==> src/rtl/uart_cmd_link_pkg.sv <==
// Shared definitions for the UART command link: response modes, default
// response codes, FSM state encoding and the FIFO entry layout.
package uart_cmd_link_pkg;

  localparam int MODE_ECHO    = 0;
  localparam int MODE_ACK     = 1;
  localparam int MODE_DECODED = 2;

  localparam logic [7:0] DEF_ACK_BYTE  = 8'h3C;
  localparam logic [7:0] DEF_NACK_BYTE = 8'hC3;

  // Cycles spent waiting for uart_tx to go busy before the request is abandoned
  localparam int BUSY_TIMEOUT = 4;

  typedef enum logic [1:0] {
    ST_IDLE      = 2'd0,
    ST_START     = 2'd1,
    ST_WAIT_BUSY = 2'd2,
    ST_WAIT_DONE = 2'd3
  } link_state_t;

  typedef struct packed {
    logic       bad;
    logic [7:0] dec;
    logic [7:0] raw;
  } fifo_entry_t;

endpackage

==> src/rtl/uart_cmd_link_hamm74.sv <==
// Combinational SECDED decoder for Hamming(7,4) with an overall parity bit in b7.
// Bit layout: b0=p1 b1=p2 b2=d0 b3=p3 b4=d1 b5=d2 b6=d3 b7=overall parity.
module hamm74_secded_dec (
  input  logic [7:0] in,
  output logic [3:0] nibble,
  output logic       corrected,
  output logic       double_err
);

  logic [2:0] w_syn;
  logic       w_par;

  assign w_syn = {in[3] ^ in[4] ^ in[5] ^ in[6],
                  in[1] ^ in[2] ^ in[5] ^ in[6],
                  in[0] ^ in[2] ^ in[4] ^ in[6]};
  assign w_par = ^in;

  // A non-zero syndrome with odd overall parity is a single error at position syn
  assign corrected  = (w_syn != 3'd0) &  w_par;
  assign double_err = (w_syn != 3'd0) & ~w_par;

  assign nibble = {in[6] ^ (corrected & (w_syn == 3'd7)),
                   in[5] ^ (corrected & (w_syn == 3'd6)),
                   in[4] ^ (corrected & (w_syn == 3'd5)),
                   in[2] ^ (corrected & (w_syn == 3'd3))};

endmodule

==> src/rtl/uart_cmd_link.sv <==
// Protocol layer between uart_rx and uart_tx: decodes received bytes, queues them,
// emits good commands and sends exactly one response byte per queued byte.
module uart_cmd_link
  import uart_cmd_link_pkg::*;
#(
  parameter int         DEPTH     = 8,
  parameter int         MODE      = MODE_ECHO,
  parameter int         HAMMING   = 1,
  parameter logic [7:0] ACK_BYTE  = DEF_ACK_BYTE,
  parameter logic [7:0] NACK_BYTE = DEF_NACK_BYTE
) (
  input  logic                       clk,
  input  logic                       reset,
  input  logic [7:0]                 rx_data,
  input  logic                       rx_done,
  input  logic                       rx_parity_error,
  output logic [7:0]                 tx_data,
  output logic                       tx_start,
  input  logic                       tx_busy,
  output logic                       cmd_valid,
  output logic [7:0]                 cmd_byte,
  output logic [$clog2(DEPTH):0]     fifo_level,
  output logic                       overflow,
  output logic [15:0]                err_count
);

  localparam int             AW       = $clog2(DEPTH);
  localparam logic [AW:0]    FULL_LVL = (AW + 1)'(DEPTH);

  logic [3:0]  w_nibble;
  logic        w_unused_corrected;
  logic        w_double;
  logic        w_bad;
  logic [7:0]  w_dec;
  fifo_entry_t w_entry;
  fifo_entry_t w_head;
  logic        w_full;
  logic        w_empty;
  logic        w_pop;
  logic        w_push;

  fifo_entry_t r_mem [DEPTH];
  logic [AW-1:0] r_wr_ptr;
  logic [AW-1:0] r_rd_ptr;
  logic [AW:0]   r_level;
  logic          r_overflow;
  logic [15:0]   r_err;
  link_state_t   r_state;
  logic [1:0]    r_wait_cnt;

  hamm74_secded_dec u_dec (
    .in         (rx_data),
    .nibble     (w_nibble),
    .corrected  (w_unused_corrected),
    .double_err (w_double)
  );

  assign w_bad   = rx_parity_error | ((HAMMING != 0) & w_double);
  assign w_dec   = (HAMMING != 0) ? {4'h0, w_nibble} : rx_data;
  assign w_entry = '{bad: w_bad, dec: w_dec, raw: rx_data};
  assign w_head  = r_mem[r_rd_ptr];

  assign w_full  = (r_level == FULL_LVL);
  assign w_empty = (r_level == '0);
  // A pop frees a slot in the same edge, so a full FIFO still accepts a push then
  assign w_pop   = (r_state == ST_IDLE) & ~w_empty;
  assign w_push  = rx_done & (~w_full | w_pop);

  assign fifo_level = r_level;
  assign overflow   = r_overflow;
  assign err_count  = r_err;

  function automatic logic [7:0] f_response(input fifo_entry_t e);
    if (MODE == MODE_ECHO)     return e.raw;
    else if (MODE == MODE_ACK) return e.bad ? NACK_BYTE : ACK_BYTE;
    else                       return e.bad ? NACK_BYTE : e.dec;
  endfunction

  always_ff @(posedge clk or posedge reset) begin
    if (reset) begin
      for (int i = 0; i < DEPTH; i++) r_mem[i] <= '0;
      r_wr_ptr   <= '0;
      r_rd_ptr   <= '0;
      r_level    <= '0;
      r_overflow <= 1'b0;
      r_err      <= '0;
    end else begin
      if (w_push) begin
        r_mem[r_wr_ptr] <= w_entry;
        r_wr_ptr        <= r_wr_ptr + 1'b1;
      end
      if (w_pop) r_rd_ptr <= r_rd_ptr + 1'b1;
      if (w_push && !w_pop)      r_level <= r_level + 1'b1;
      else if (!w_push && w_pop) r_level <= r_level - 1'b1;
      if (rx_done && !w_push) r_overflow <= 1'b1;
      // Dropped bytes still count as errors when bad
      if (rx_done && w_bad && (r_err != 16'hFFFF)) r_err <= r_err + 16'd1;
    end
  end

  always_ff @(posedge clk or posedge reset) begin
    if (reset) begin
      r_state    <= ST_IDLE;
      r_wait_cnt <= '0;
      tx_start   <= 1'b0;
      tx_data    <= '0;
      cmd_valid  <= 1'b0;
      cmd_byte   <= '0;
    end else begin
      tx_start  <= 1'b0;
      cmd_valid <= 1'b0;
      case (r_state)
        ST_IDLE: begin
          if (!w_empty) begin
            tx_start <= 1'b1;
            tx_data  <= f_response(w_head);
            if (!w_head.bad) begin
              cmd_valid <= 1'b1;
              cmd_byte  <= w_head.dec;
            end
            r_state <= ST_START;
          end
        end
        ST_START: begin
          r_wait_cnt <= '0;
          r_state    <= ST_WAIT_BUSY;
        end
        ST_WAIT_BUSY: begin
          // A request uart_tx never acknowledges is dropped, not retried
          if (tx_busy)                                    r_state <= ST_WAIT_DONE;
          else if (r_wait_cnt == 2'(BUSY_TIMEOUT - 1))    r_state <= ST_IDLE;
          else                                            r_wait_cnt <= r_wait_cnt + 2'd1;
        end
        ST_WAIT_DONE: begin
          if (!tx_busy) r_state <= ST_IDLE;
        end
        default: r_state <= ST_IDLE;
      endcase
    end
  end

endmodule

==> config.mk <==
export PLATFORM = ihp-sg13g2
export DESIGN_NAME = uart_cmd_link
export DESIGN_NICKNAME = d
export VERILOG_FILES = /design/src/rtl/uart_cmd_link_pkg.sv /design/src/rtl/uart_cmd_link_hamm74.sv /design/src/rtl/uart_cmd_link.sv
export SDC_FILE = /design/constraint.sdc
export NUM_CORES = 1
export LEC_CHECK = 0
export BUFFER_PORTS_ARGS = -buffer_cell sg13g2_buf_2
export CAP_MARGIN = 5
export CORE_UTILIZATION = 54
export CTS_CLUSTER_SIZE = 6
export DETAILED_ROUTE_END_ITERATION = 8
export PLACE_DENSITY = 0.75
export SYNTH_ARGS = -nofsm -noshare
export SYNTH_HDL_FRONTEND = slang
export SYNTH_SLANG_ARGS = --single-unit
==> constraint.sdc <==
create_clock -name clk -period 3.1 [get_ports clk]
set_input_delay 0.465 -clock clk [delete_from_list [all_inputs] [get_ports clk]]
set_output_delay 0.465 -clock clk [all_outputs]
set_load 0.005 [all_outputs]
==> impl_metrics.env, run 1 <==
export IMPL_status="complete, but fails checks"
export IMPL_violations="max-fanout violations"
export IMPL_h_tree_depth=5
export IMPL_slowest_stage="nor4_2"
export IMPL_drt_drc_violations_left=0
export IMPL_hpwl_um=15300
export IMPL_clkLatencyLatePin_ps=360
export IMPL_layout_commonest_cell="dfrbpq_1"
export IMPL_wl_um=21470
export IMPL_rows=40
export IMPL_cts_tree="done"
export IMPL_drtPass1Iterations=4
export IMPL_portBuffers=47
export IMPL_critical_path_top_delay_family="simple AND/OR/NAND/NOR gates"
export IMPL_syn_instance_count=551
export IMPL_period_share=0.5734
export IMPL_io_pins=52
export IMPL_die_h_um=190.0
export IMPL_synth_seq_cells=149
export IMPL_register_area_mm2=0.007299
export IMPL_crit_path_max_fanout=8
export IMPL_vdd_ir_drop_max_mv=6.056
export IMPL_dieArea_mm2=0.03609
export IMPL_crit_chain="o21ai_1 > nor4_2 > nor2b_1 > nand2_1 > nor2_1 > nand2b_2 > buf_1 > mux2_1"
export IMPL_cap_violations=0
export IMPL_reg2reg_slack_ps=1320
export IMPL_cts_root_buf="buf_8"
export IMPL_rsz0062_at_grt="false"
export IMPL_path_clk_slew_ps=30
export IMPL_start_kind="register"
export IMPL_path_depth=8
export IMPL_core_area_mm2=0.02337
export IMPL_fin_skew_ps=5.548
export IMPL_final_cell_mix="dfrbpq_1 (149), mux2_1 (106), buf_1 (63)"
export IMPL_wl_metal3_um=9746
export IMPL_multiInputGateArea_mm2=0.005135
export IMPL_tns_ps=0
export IMPL_whs_path_depth=1
export IMPL_wl_metal4_um=314
export IMPL_whs_ps=284.8
export IMPL_syn2layout_area_growth_pct=15.30
export IMPL_cts_path_max_buffers=3
export IMPL_start_util=0.5550
export IMPL_final_layout_size_suffix_gt1_frac=0.1647
export IMPL_synthDistinctLibCells=33
export IMPL_taps=0
export IMPL_ctsResizeCount=0
export IMPL_wl_per_cell_um=31.86
export IMPL_synth_ff_type="dfrbpq_1"
export IMPL_viasPerCell=6.767
export IMPL_antenna_found_initial=0
export IMPL_hold_path_class="reg -> reg"
export IMPL_hold_viol=0
export IMPL_drt_antenna_violating_nets=0
export IMPL_crit_type="reg -> reg"
export IMPL_worst_r2r_path_depth=8
export IMPL_netlist_area_mm2=0.01297
export IMPL_grt_first_pass_wirelength_um=34230
export IMPL_cts_made_buffers=49
export IMPL_path_buf_inv=1
export IMPL_globalplace_congestion=0.4958
export IMPL_die_width_um=190.0
export IMPL_max_slew_margin=0.7663
export IMPL_cp_required_ps=3340
export IMPL_dr_first_iter_drc_count=157
export IMPL_fmax_ghz=0.5626
export IMPL_grt_pass1_vias=4981
export IMPL_p_leak_nw=648.6
export IMPL_yosys_warnings=1
export IMPL_clkSinkCount=149
export IMPL_crit_arrival_ps=2010
export IMPL_metal2_length_um=11400
export IMPL_dr_total_vias=4561
export IMPL_cts_hold_buffers=0
export IMPL_worst_setup_path_end_kind="register"
export IMPL_drv_fanout=1
export IMPL_n_fill_cell=1046
export IMPL_setup_viol=0
export IMPL_yosysSeqAreaShare=0.5627
export IMPL_diodes=0
export IMPL_synth_avg_cell_area_um2=23.54
export IMPL_worst_pin_slew_ps=585.9
export IMPL_grt_max_degree=17
export IMPL_crit_path_max_incr_delay_ps=340
export IMPL_final_nets=678
export IMPL_grt_use_total=0.08145
export IMPL_min_period_ps=1778
export IMPL_p_per_area_mw_per_mm2=556.0
export IMPL_slew_viol_final=0
export IMPL_grt_overflow=0
export IMPL_post_cts_setup_buffer_count=0
==> cells by family after synthesis <==
kind of cell / after synthesis / synth area share
compound gates: 51 / 0.03804
simple gates: 125 / 0.09232
mux: 136 / 0.2308
xor+xnor: 31 / 0.03469
flops: 149 / 0.5627
buf+inv: 58 / 0.04084
other cells: 1 / 0.0005595
==> power breakdown <==
part | total [mW] | internal [mW] | switching, mW
Combinational | 1.91 | 1.16 | 0.745
Clock | 2.19 | 1.54 | 0.654
Sequential | 4.22 | 3.83 | 0.387
Total | 8.32 | 6.53 | 1.79
==> worst register-to-register path, delay by kind of cell (launching register included) <==
family / cells / stage delay (ps)
AND/OR/NAND/NOR: 5 / 810
buffers and inverters: 1 / 270
flip-flops: 1 / 230
multiplexers: 1 / 230
AO/OA/AOI/OAI: 1 / 110
==> layer usage <==
| metal | GRT usage | part of all wire | up-vias |
|---|---|---|---|
| Metal4 | 0.0008649 | 0.015 | 3 |
| Metal3 | 0.1352 | 0.45 | 56 |
| Metal5 | 0 | 0.00037 | - |
| Metal1 | - | - | 2340 |
| Metal2 | 0.1960 | 0.53 | 2162 |
==> cell usage after synthesis (6+ instances only) <==
master	n	area, um^2
nand3_1	10	90.72
nor4_2	6	130.6
o21ai_1	8	72.58
nor2b_1	17	154.2
xnor2_1	26	377.4
mux4_1	26	990.7
mux2_1	106	1923
buf_1	35	254.0
and2_1	8	72.58
and3_1	6	76.20
nand4_1	10	108.9
inv_1	8	43.55
a21oi_1	36	326.6
buf_2	8	72.58
nand2_1	15	108.9
nor2_1	36	261.3
dfrbpq_1	149	7299
==> state kept, by name, summed over array words and instances, names as in the netlist <==
signal and count:
r_wait_cnt 2, tx_start 1, r_mem 104, overflow 1, r_wr_ptr 3, tx_data 8
cmd_byte 4, fifo_level 4, r_state 2, cmd_valid 1, err_count 16, r_rd_ptr 3
==> path summary, 6_finish.rpt <==
path	start	endpoint
max in group asynchronous	reset	r_mem[67]
setup / recovery	r_state[0]	r_mem[108]
hold / removal	overflow	overflow
min in group asynchronous	reset	r_mem[129]
hold reg to reg	overflow	overflow
setup reg to reg	r_state[0]	r_mem[108]
==> stage by stage <==
step	total power, mW	util	cells	area [um^2]	setup slack [ps]
finish	8.315	0.6400	674	14960	1323
global route	8.664	0.6400	674	14960	1111
CTS	8.354	0.6400	674	14960	1297
detailed placement	6.126	0.5731	614	13390	1066
global placement	6.047	0.5731	614	13390	1190
floorplan	5.613	-	554	12990	1131
==> area by class of cell <==
cell class / count / share of cell area
Clock buffer: 49 / 0.1006
Sequential cell: 149 / 0.4881
Tie cell: 4 / 0.001941
Timing Repair Buffer: 110 / 0.05908
Multi-Input combinational cell: 343 / 0.3433
Clock inverter: 11 / 0.004003
Inverter: 8 / 0.003033
Power figures use the tool's default switching activity.
==> run 2, diff against run 1 <==
Settings changed: CORE_UTILIZATION 54 to 60, PLACE_DENSITY 0.75 to 0.79.
Clock period 3.1 ns to 1.8 ns, I/O delays scaled along.
==> impl_metrics.env, run 2 (same netlist as run 1, synthesis figures left out) <==
export IMPL_status="complete, but fails checks"
export IMPL_violations="max-fanout violations"
export IMPL_crit_path_max_fanout=6
export IMPL_hold_viol=0
export IMPL_fin_skew_ps=13.56
export IMPL_fmax_ghz=0.6274
export IMPL_final_cell_mix="dfrbpq_1 (149), mux2_1 (106), buf_1 (72)"
export IMPL_critical_path_top_delay_family="simple AND/OR/NAND/NOR gates"
export IMPL_drv_fanout=1
export IMPL_die_h_um=182.0
export IMPL_slowest_stage="and4_1"
export IMPL_start_kind="register"
export IMPL_wl_um=21710
export IMPL_drt_drc_violations_left=0
export IMPL_layout_commonest_cell="dfrbpq_1"
export IMPL_path_clk_slew_ps=30
export IMPL_hpwl_um=15390
export IMPL_finalNonFillerCells=695
export IMPL_fin_util=0.7203
export IMPL_grt_first_pass_wirelength_um=34910
export IMPL_cts_tree="done"
export IMPL_syn2layout_area_growth_pct=16.77
export IMPL_cts_path_max_buffers=3
export IMPL_final_layout_size_suffix_gt1_frac=0.1770
export IMPL_dr_total_vias=4661
export IMPL_slew_viol_final=0
export IMPL_hold_path_class="in -> reg"
export IMPL_register_area_mm2=0.007299
export IMPL_cts_made_buffers=49
export IMPL_wl_per_cell_um=31.23
export IMPL_tns_ps=0
export IMPL_dieArea_mm2=0.03313
export IMPL_metal2_length_um=11410
export IMPL_largest_reg_flops=104
export IMPL_cts_hold_buffers=0
export IMPL_grt_max_degree=17
export IMPL_dr_first_iter_drc_count=284
export IMPL_grt_use_total=0.09097
export IMPL_p_leak_nw=501.6
export IMPL_antenna_found_initial=0
export IMPL_diodes=0
export IMPL_globalplace_congestion=0.4999
export IMPL_start_util=0.6168
export IMPL_crit_arrival_ps=1820
export IMPL_post_cts_setup_buffer_count=0
export IMPL_io_pins=52
export IMPL_drt_antenna_violating_nets=0
export IMPL_crit_type="reg -> reg"
export IMPL_grt_overflow=0
export IMPL_portBuffers=47
export IMPL_cts_root_buf="buf_8"
export IMPL_drtPass1Iterations=4
export IMPL_ctsResizeCount=0
export IMPL_wl_metal3_um=9863
export IMPL_crit_path_max_incr_delay_ps=250
export IMPL_taps=0
export IMPL_worst_pin_slew_ps=376.8
export IMPL_dp_cells=635
export IMPL_viasPerCell=6.706
export IMPL_cp_required_ps=2030
export IMPL_path_buf_inv=1
export IMPL_rsz0062_at_grt="false"
export IMPL_top_register="r_mem"
export IMPL_design_power_total_mw=14.40
export IMPL_final_nets=699
export IMPL_core_area_mm2=0.02103
export IMPL_crit_path_frequent_cell="and3_1"
export IMPL_grt_pass1_vias=5147
export IMPL_max_slew_margin=0.8497
export IMPL_n_fill_cell=817
export IMPL_setup_viol=0
export IMPL_p_per_area_mw_per_mm2=950.5
export IMPL_wl_metal4_um=432
export IMPL_min_period_ps=1594
export IMPL_clkSinkCount=149
export IMPL_crit_chain="and4_1 > and3_1 > and3_1 > and2_1 > nand2_1 > buf_1 > nand4_1 > xnor2_1"
export IMPL_period_share=0.8855
export IMPL_dr_max_layer_used="Metal4"
export IMPL_multiInputGateArea_mm2=0.005135
export IMPL_rows=38
export IMPL_worst_setup_path_end_kind="register"
export IMPL_h_tree_depth=5
export IMPL_clkLatencyLatePin_ps=370
export IMPL_cap_violations=0
export IMPL_vdd_ir_drop_max_mv=7.570
export IMPL_die_width_um=182.0
==> run 2: changes by cell type in the layout (fill, tap and decap cells not counted), sizes merged <==
cell	change
buf	+21
==> run 2: area by class of cell <==
| cell class | count | share of cell area |
|---|---|---|
| multi-input cells | 343 | 0.3390 |
| repair buffers | 131 | 0.07091 |
| clock inverters | 11 | 0.003953 |
| tie cells | 4 | 0.001917 |
| inverters | 8 | 0.002995 |
| clock buffers | 49 | 0.09931 |
| flip-flops and latches | 149 | 0.4819 |
==> run 2: worst reg2reg max path: stages (launching register included) <==
cell and delay, ps:
dfrbpq_1 230, and4_1 250, and3_1 180, and3_1 160
and2_1 140, nand2_1 150, buf_1 160, nand4_1 90
xnor2_1 100
==> run 2: path summary, 6_finish.rpt <==
| path | start | to | slack, ps | cells after the start |
|---|---|---|---|---|
| min | tx_busy | r_state[0] | 130 | 2 |
| max in group asynchronous | reset | r_mem[40] | 1030 | 5 |
| max reg2reg | err_count[0] | err_count[1] | 210 | 8 |
| min reg2reg | overflow | overflow | 280 | 1 |
| max | err_count[0] | err_count[1] | 210 | 8 |
| min in group asynchronous | reset | r_mem[24] | 320 | 3 |
==> run 2: per-stage QoR <==
step           hold WS, ps  setup WS [ps]  instance area, um^2
6_report             130.0          206.0                15150
5_1_grt              102.0          119.1                15150
4_1_cts              115.8          212.5                15150
3_5_place_dp         282.0         -33.31                13580
3_3_place_gp         274.3          70.40                13580
2_1_floorplan        272.8          26.22                12990
==> run 2: routing by layer <==
metal / vias to the layer above / track usage
Metal1: 2376 / -
Metal2: 2203 / 0.2259
Metal3: 82 / 0.1461
Metal4: 0 / 0.0005417
Metal5: - / 0
==> run 2: power by group <==
| part | switching, mW | total [mW] | internal, mW |
|---|---|---|---|
| clock | 1.16 | 3.81 | 2.65 |
| combinational | 1.28 | 3.32 | 2.04 |
| sequential | 0.675 | 7.27 | 6.60 |
==> run 3, diff against run 2 <==
Settings changed: CORE_UTILIZATION 60 to 39, CTS_BUF_LIST set to sg13g2_buf_2 sg13g2_buf_4 sg13g2_buf_8, PLACE_DENSITY 0.79 to 0.54.
==> impl_metrics.env, run 3 (same netlist as run 1, synthesis figures left out) <==
export IMPL_cts_root_buf="buf_8"
export IMPL_fin_skew_ps=6.045
export IMPL_n_fill_cell=1849
export IMPL_syn2layout_area_growth_pct=13.83
export IMPL_viasPerCell=6.521
export IMPL_grt_overflow=0
export IMPL_cp_required_ps=1990
export IMPL_p_sw_frac=0.2176
export IMPL_rows=47
export IMPL_wl_per_cell_um=32.89
export IMPL_cts_path_max_buffers=3
export IMPL_hold_viol=0
export IMPL_p_leak_nw=1194
export IMPL_design_power_total_mw=13.58
export IMPL_worst_r2r_path_depth=8
export IMPL_rsz0062_at_grt="false"
export IMPL_top_register="r_mem"
export IMPL_p_clk_frac=0.225
export IMPL_worstHoldStart="tx_busy"
export IMPL_drt_antenna_violating_nets=0
export IMPL_dr_total_vias=4519
export IMPL_worst_pin_slew_ps=350.5
export IMPL_max_slew_margin=0.8602
export IMPL_setup_viol=0
export IMPL_post_cts_setup_buffer_count=0
export IMPL_grt_pass1_vias=5047
export IMPL_fmax_ghz=0.6719
export IMPL_drtPass1Iterations=4
export IMPL_diodes=0
export IMPL_dr_first_iter_drc_count=137
export IMPL_crit_path_max_incr_delay_ps=190
export IMPL_taps=0
export IMPL_antenna_found_initial=0
export IMPL_dieArea_mm2=0.04725
export IMPL_p_sw_mw=2.956
export IMPL_start_kind="input port"
export IMPL_drt_drc_violations_left=0
export IMPL_register_area_mm2=0.007299
export IMPL_final_cell_mix="dfrbpq_1 (149), mux2_1 (106), buf_1 (74)"
export IMPL_h_tree_depth=5
export IMPL_p_per_area_mw_per_mm2=919.9
export IMPL_drv_fanout=1
export IMPL_slew_viol_final=0
export IMPL_crit_type="in -> reg"
export IMPL_vdd_ir_drop_max_mv=8.534
export IMPL_globalplace_congestion=0.4969
export IMPL_clkLatencyLatePin_ps=310
export IMPL_cts_made_buffers=49
export IMPL_cap_violations=0
export IMPL_clkSinkCount=149
export IMPL_wl_um=22790
export IMPL_largest_reg_flops=104
export IMPL_whs_path_depth=2
export IMPL_final_nets=697
export IMPL_intPower_mw=10.63
export IMPL_rr_startpoint="r_state[0]"
export IMPL_path_clk_slew_ps=30
export IMPL_fin_util=0.4569
export IMPL_p_comb_frac=0.242
export IMPL_die_h_um=217.4
export IMPL_final_layout_size_suffix_gt1_frac=0.1717
export IMPL_multiInputGateArea_mm2=0.005135
export IMPL_hold_path_class="in -> reg"
export IMPL_die_width_um=217.4
export IMPL_min_period_ps=1488
export IMPL_status="complete, but fails checks"
export IMPL_hpwl_um=16630
export IMPL_grt_use_total=0.06532
export IMPL_cts_tree="done"
export IMPL_ctsResizeCount=0
export IMPL_start_util=0.4013
export IMPL_worst_setup_path_end_kind="register"
export IMPL_crit_chain="buf_2 > xnor2_1 > xor2_1 > xnor2_1 > a21oi_1 > o21ai_1 > buf_2 > buf_1 > nand4_1 > xnor2_1"
export IMPL_dp_cells=633
export IMPL_portBuffers=47
export IMPL_slowest_stage="xnor2_1"
export IMPL_grt_max_degree=17
export IMPL_crit_arrival_ps=1670
export IMPL_finalNonFillerCells=693
export IMPL_crit_path_max_fanout=8
export IMPL_crit_start="rx_data[0]"
export IMPL_crit_path_frequent_cell="xnor2_1"
export IMPL_cts_hold_buffers=0
export IMPL_core_area_mm2=0.03232
export IMPL_io_pins=52
export IMPL_grt_first_pass_wirelength_um=35510
export IMPL_violations="max-fanout violations"
export IMPL_layout_commonest_cell="dfrbpq_1"
export IMPL_period_share=0.8268
export IMPL_seq_power_share=0.533
run 3: critical path: cells and delay by family:
| family | cells | cell delay (ps) |
|---|---|---|
| XOR/XNOR | 4 | 640 |
| buffers and inverters | 3 | 410 |
| AO/OA/AOI/OAI | 2 | 170 |
| AND/OR/NAND/NOR | 1 | 170 |
run 3: final timing paths:
check	end	slack, ps
worst max-delay path	err_count[1]	310
worst min-delay path	r_state[0]	190
worst max register to register	r_mem[68]	320
worst min register to register	overflow	280
max in group asynchronous	err_count[8]	1000
min in group asynchronous	r_mem[125]	410
run 3: cell type report:
| class | count | area share |
|---|---|---|
| clock inverters | 11 | 0.004055 |
| flip-flops and latches | 149 | 0.4943 |
| repair buffers | 129 | 0.07053 |
| clock buffers | 49 | 0.07827 |
| multi-input cells | 343 | 0.3478 |
| tie cells | 4 | 0.001966 |
| inverters | 8 | 0.003072 |
run 3: per-stage QoR:
step           area (um^2)  hold slack (ps)  worst slack [ps]  TNS (ps)
2_1_floorplan        12990            272.8             26.22         0
3_3_place_gp         13550            273.2             45.31         0
3_5_place_dp         13550            275.4            -9.013    -9.013
4_1_cts              14770            171.7             287.9         0
5_1_grt              14770            159.1             191.6         0
6_report             14770            189.3             311.7         0
run 3: per-layer routing:
layer / track usage / up-vias / wire (um) / part of all wire
Metal1: - / 2371 / - / -
Metal5: 0 / - / 0 / 0
Metal2: 0.1574 / 2121 / 12050 / 0.53
Metal3: 0.1088 / 27 / 10650 / 0.47
Metal4: 0 / 0 / 100 / 0.0044
run 3: power groups by stage:
stage	Clock (mW)	Sequential, mW	Combinational, mW
after floorplan	0	7.01	2.65
after global placement	0	7.23	3.31
after detailed placement	0	7.27	3.33
after CTS	3.10	7.25	3.35
after global routing	3.25	7.36	3.60
final	3.06	7.23	3.29
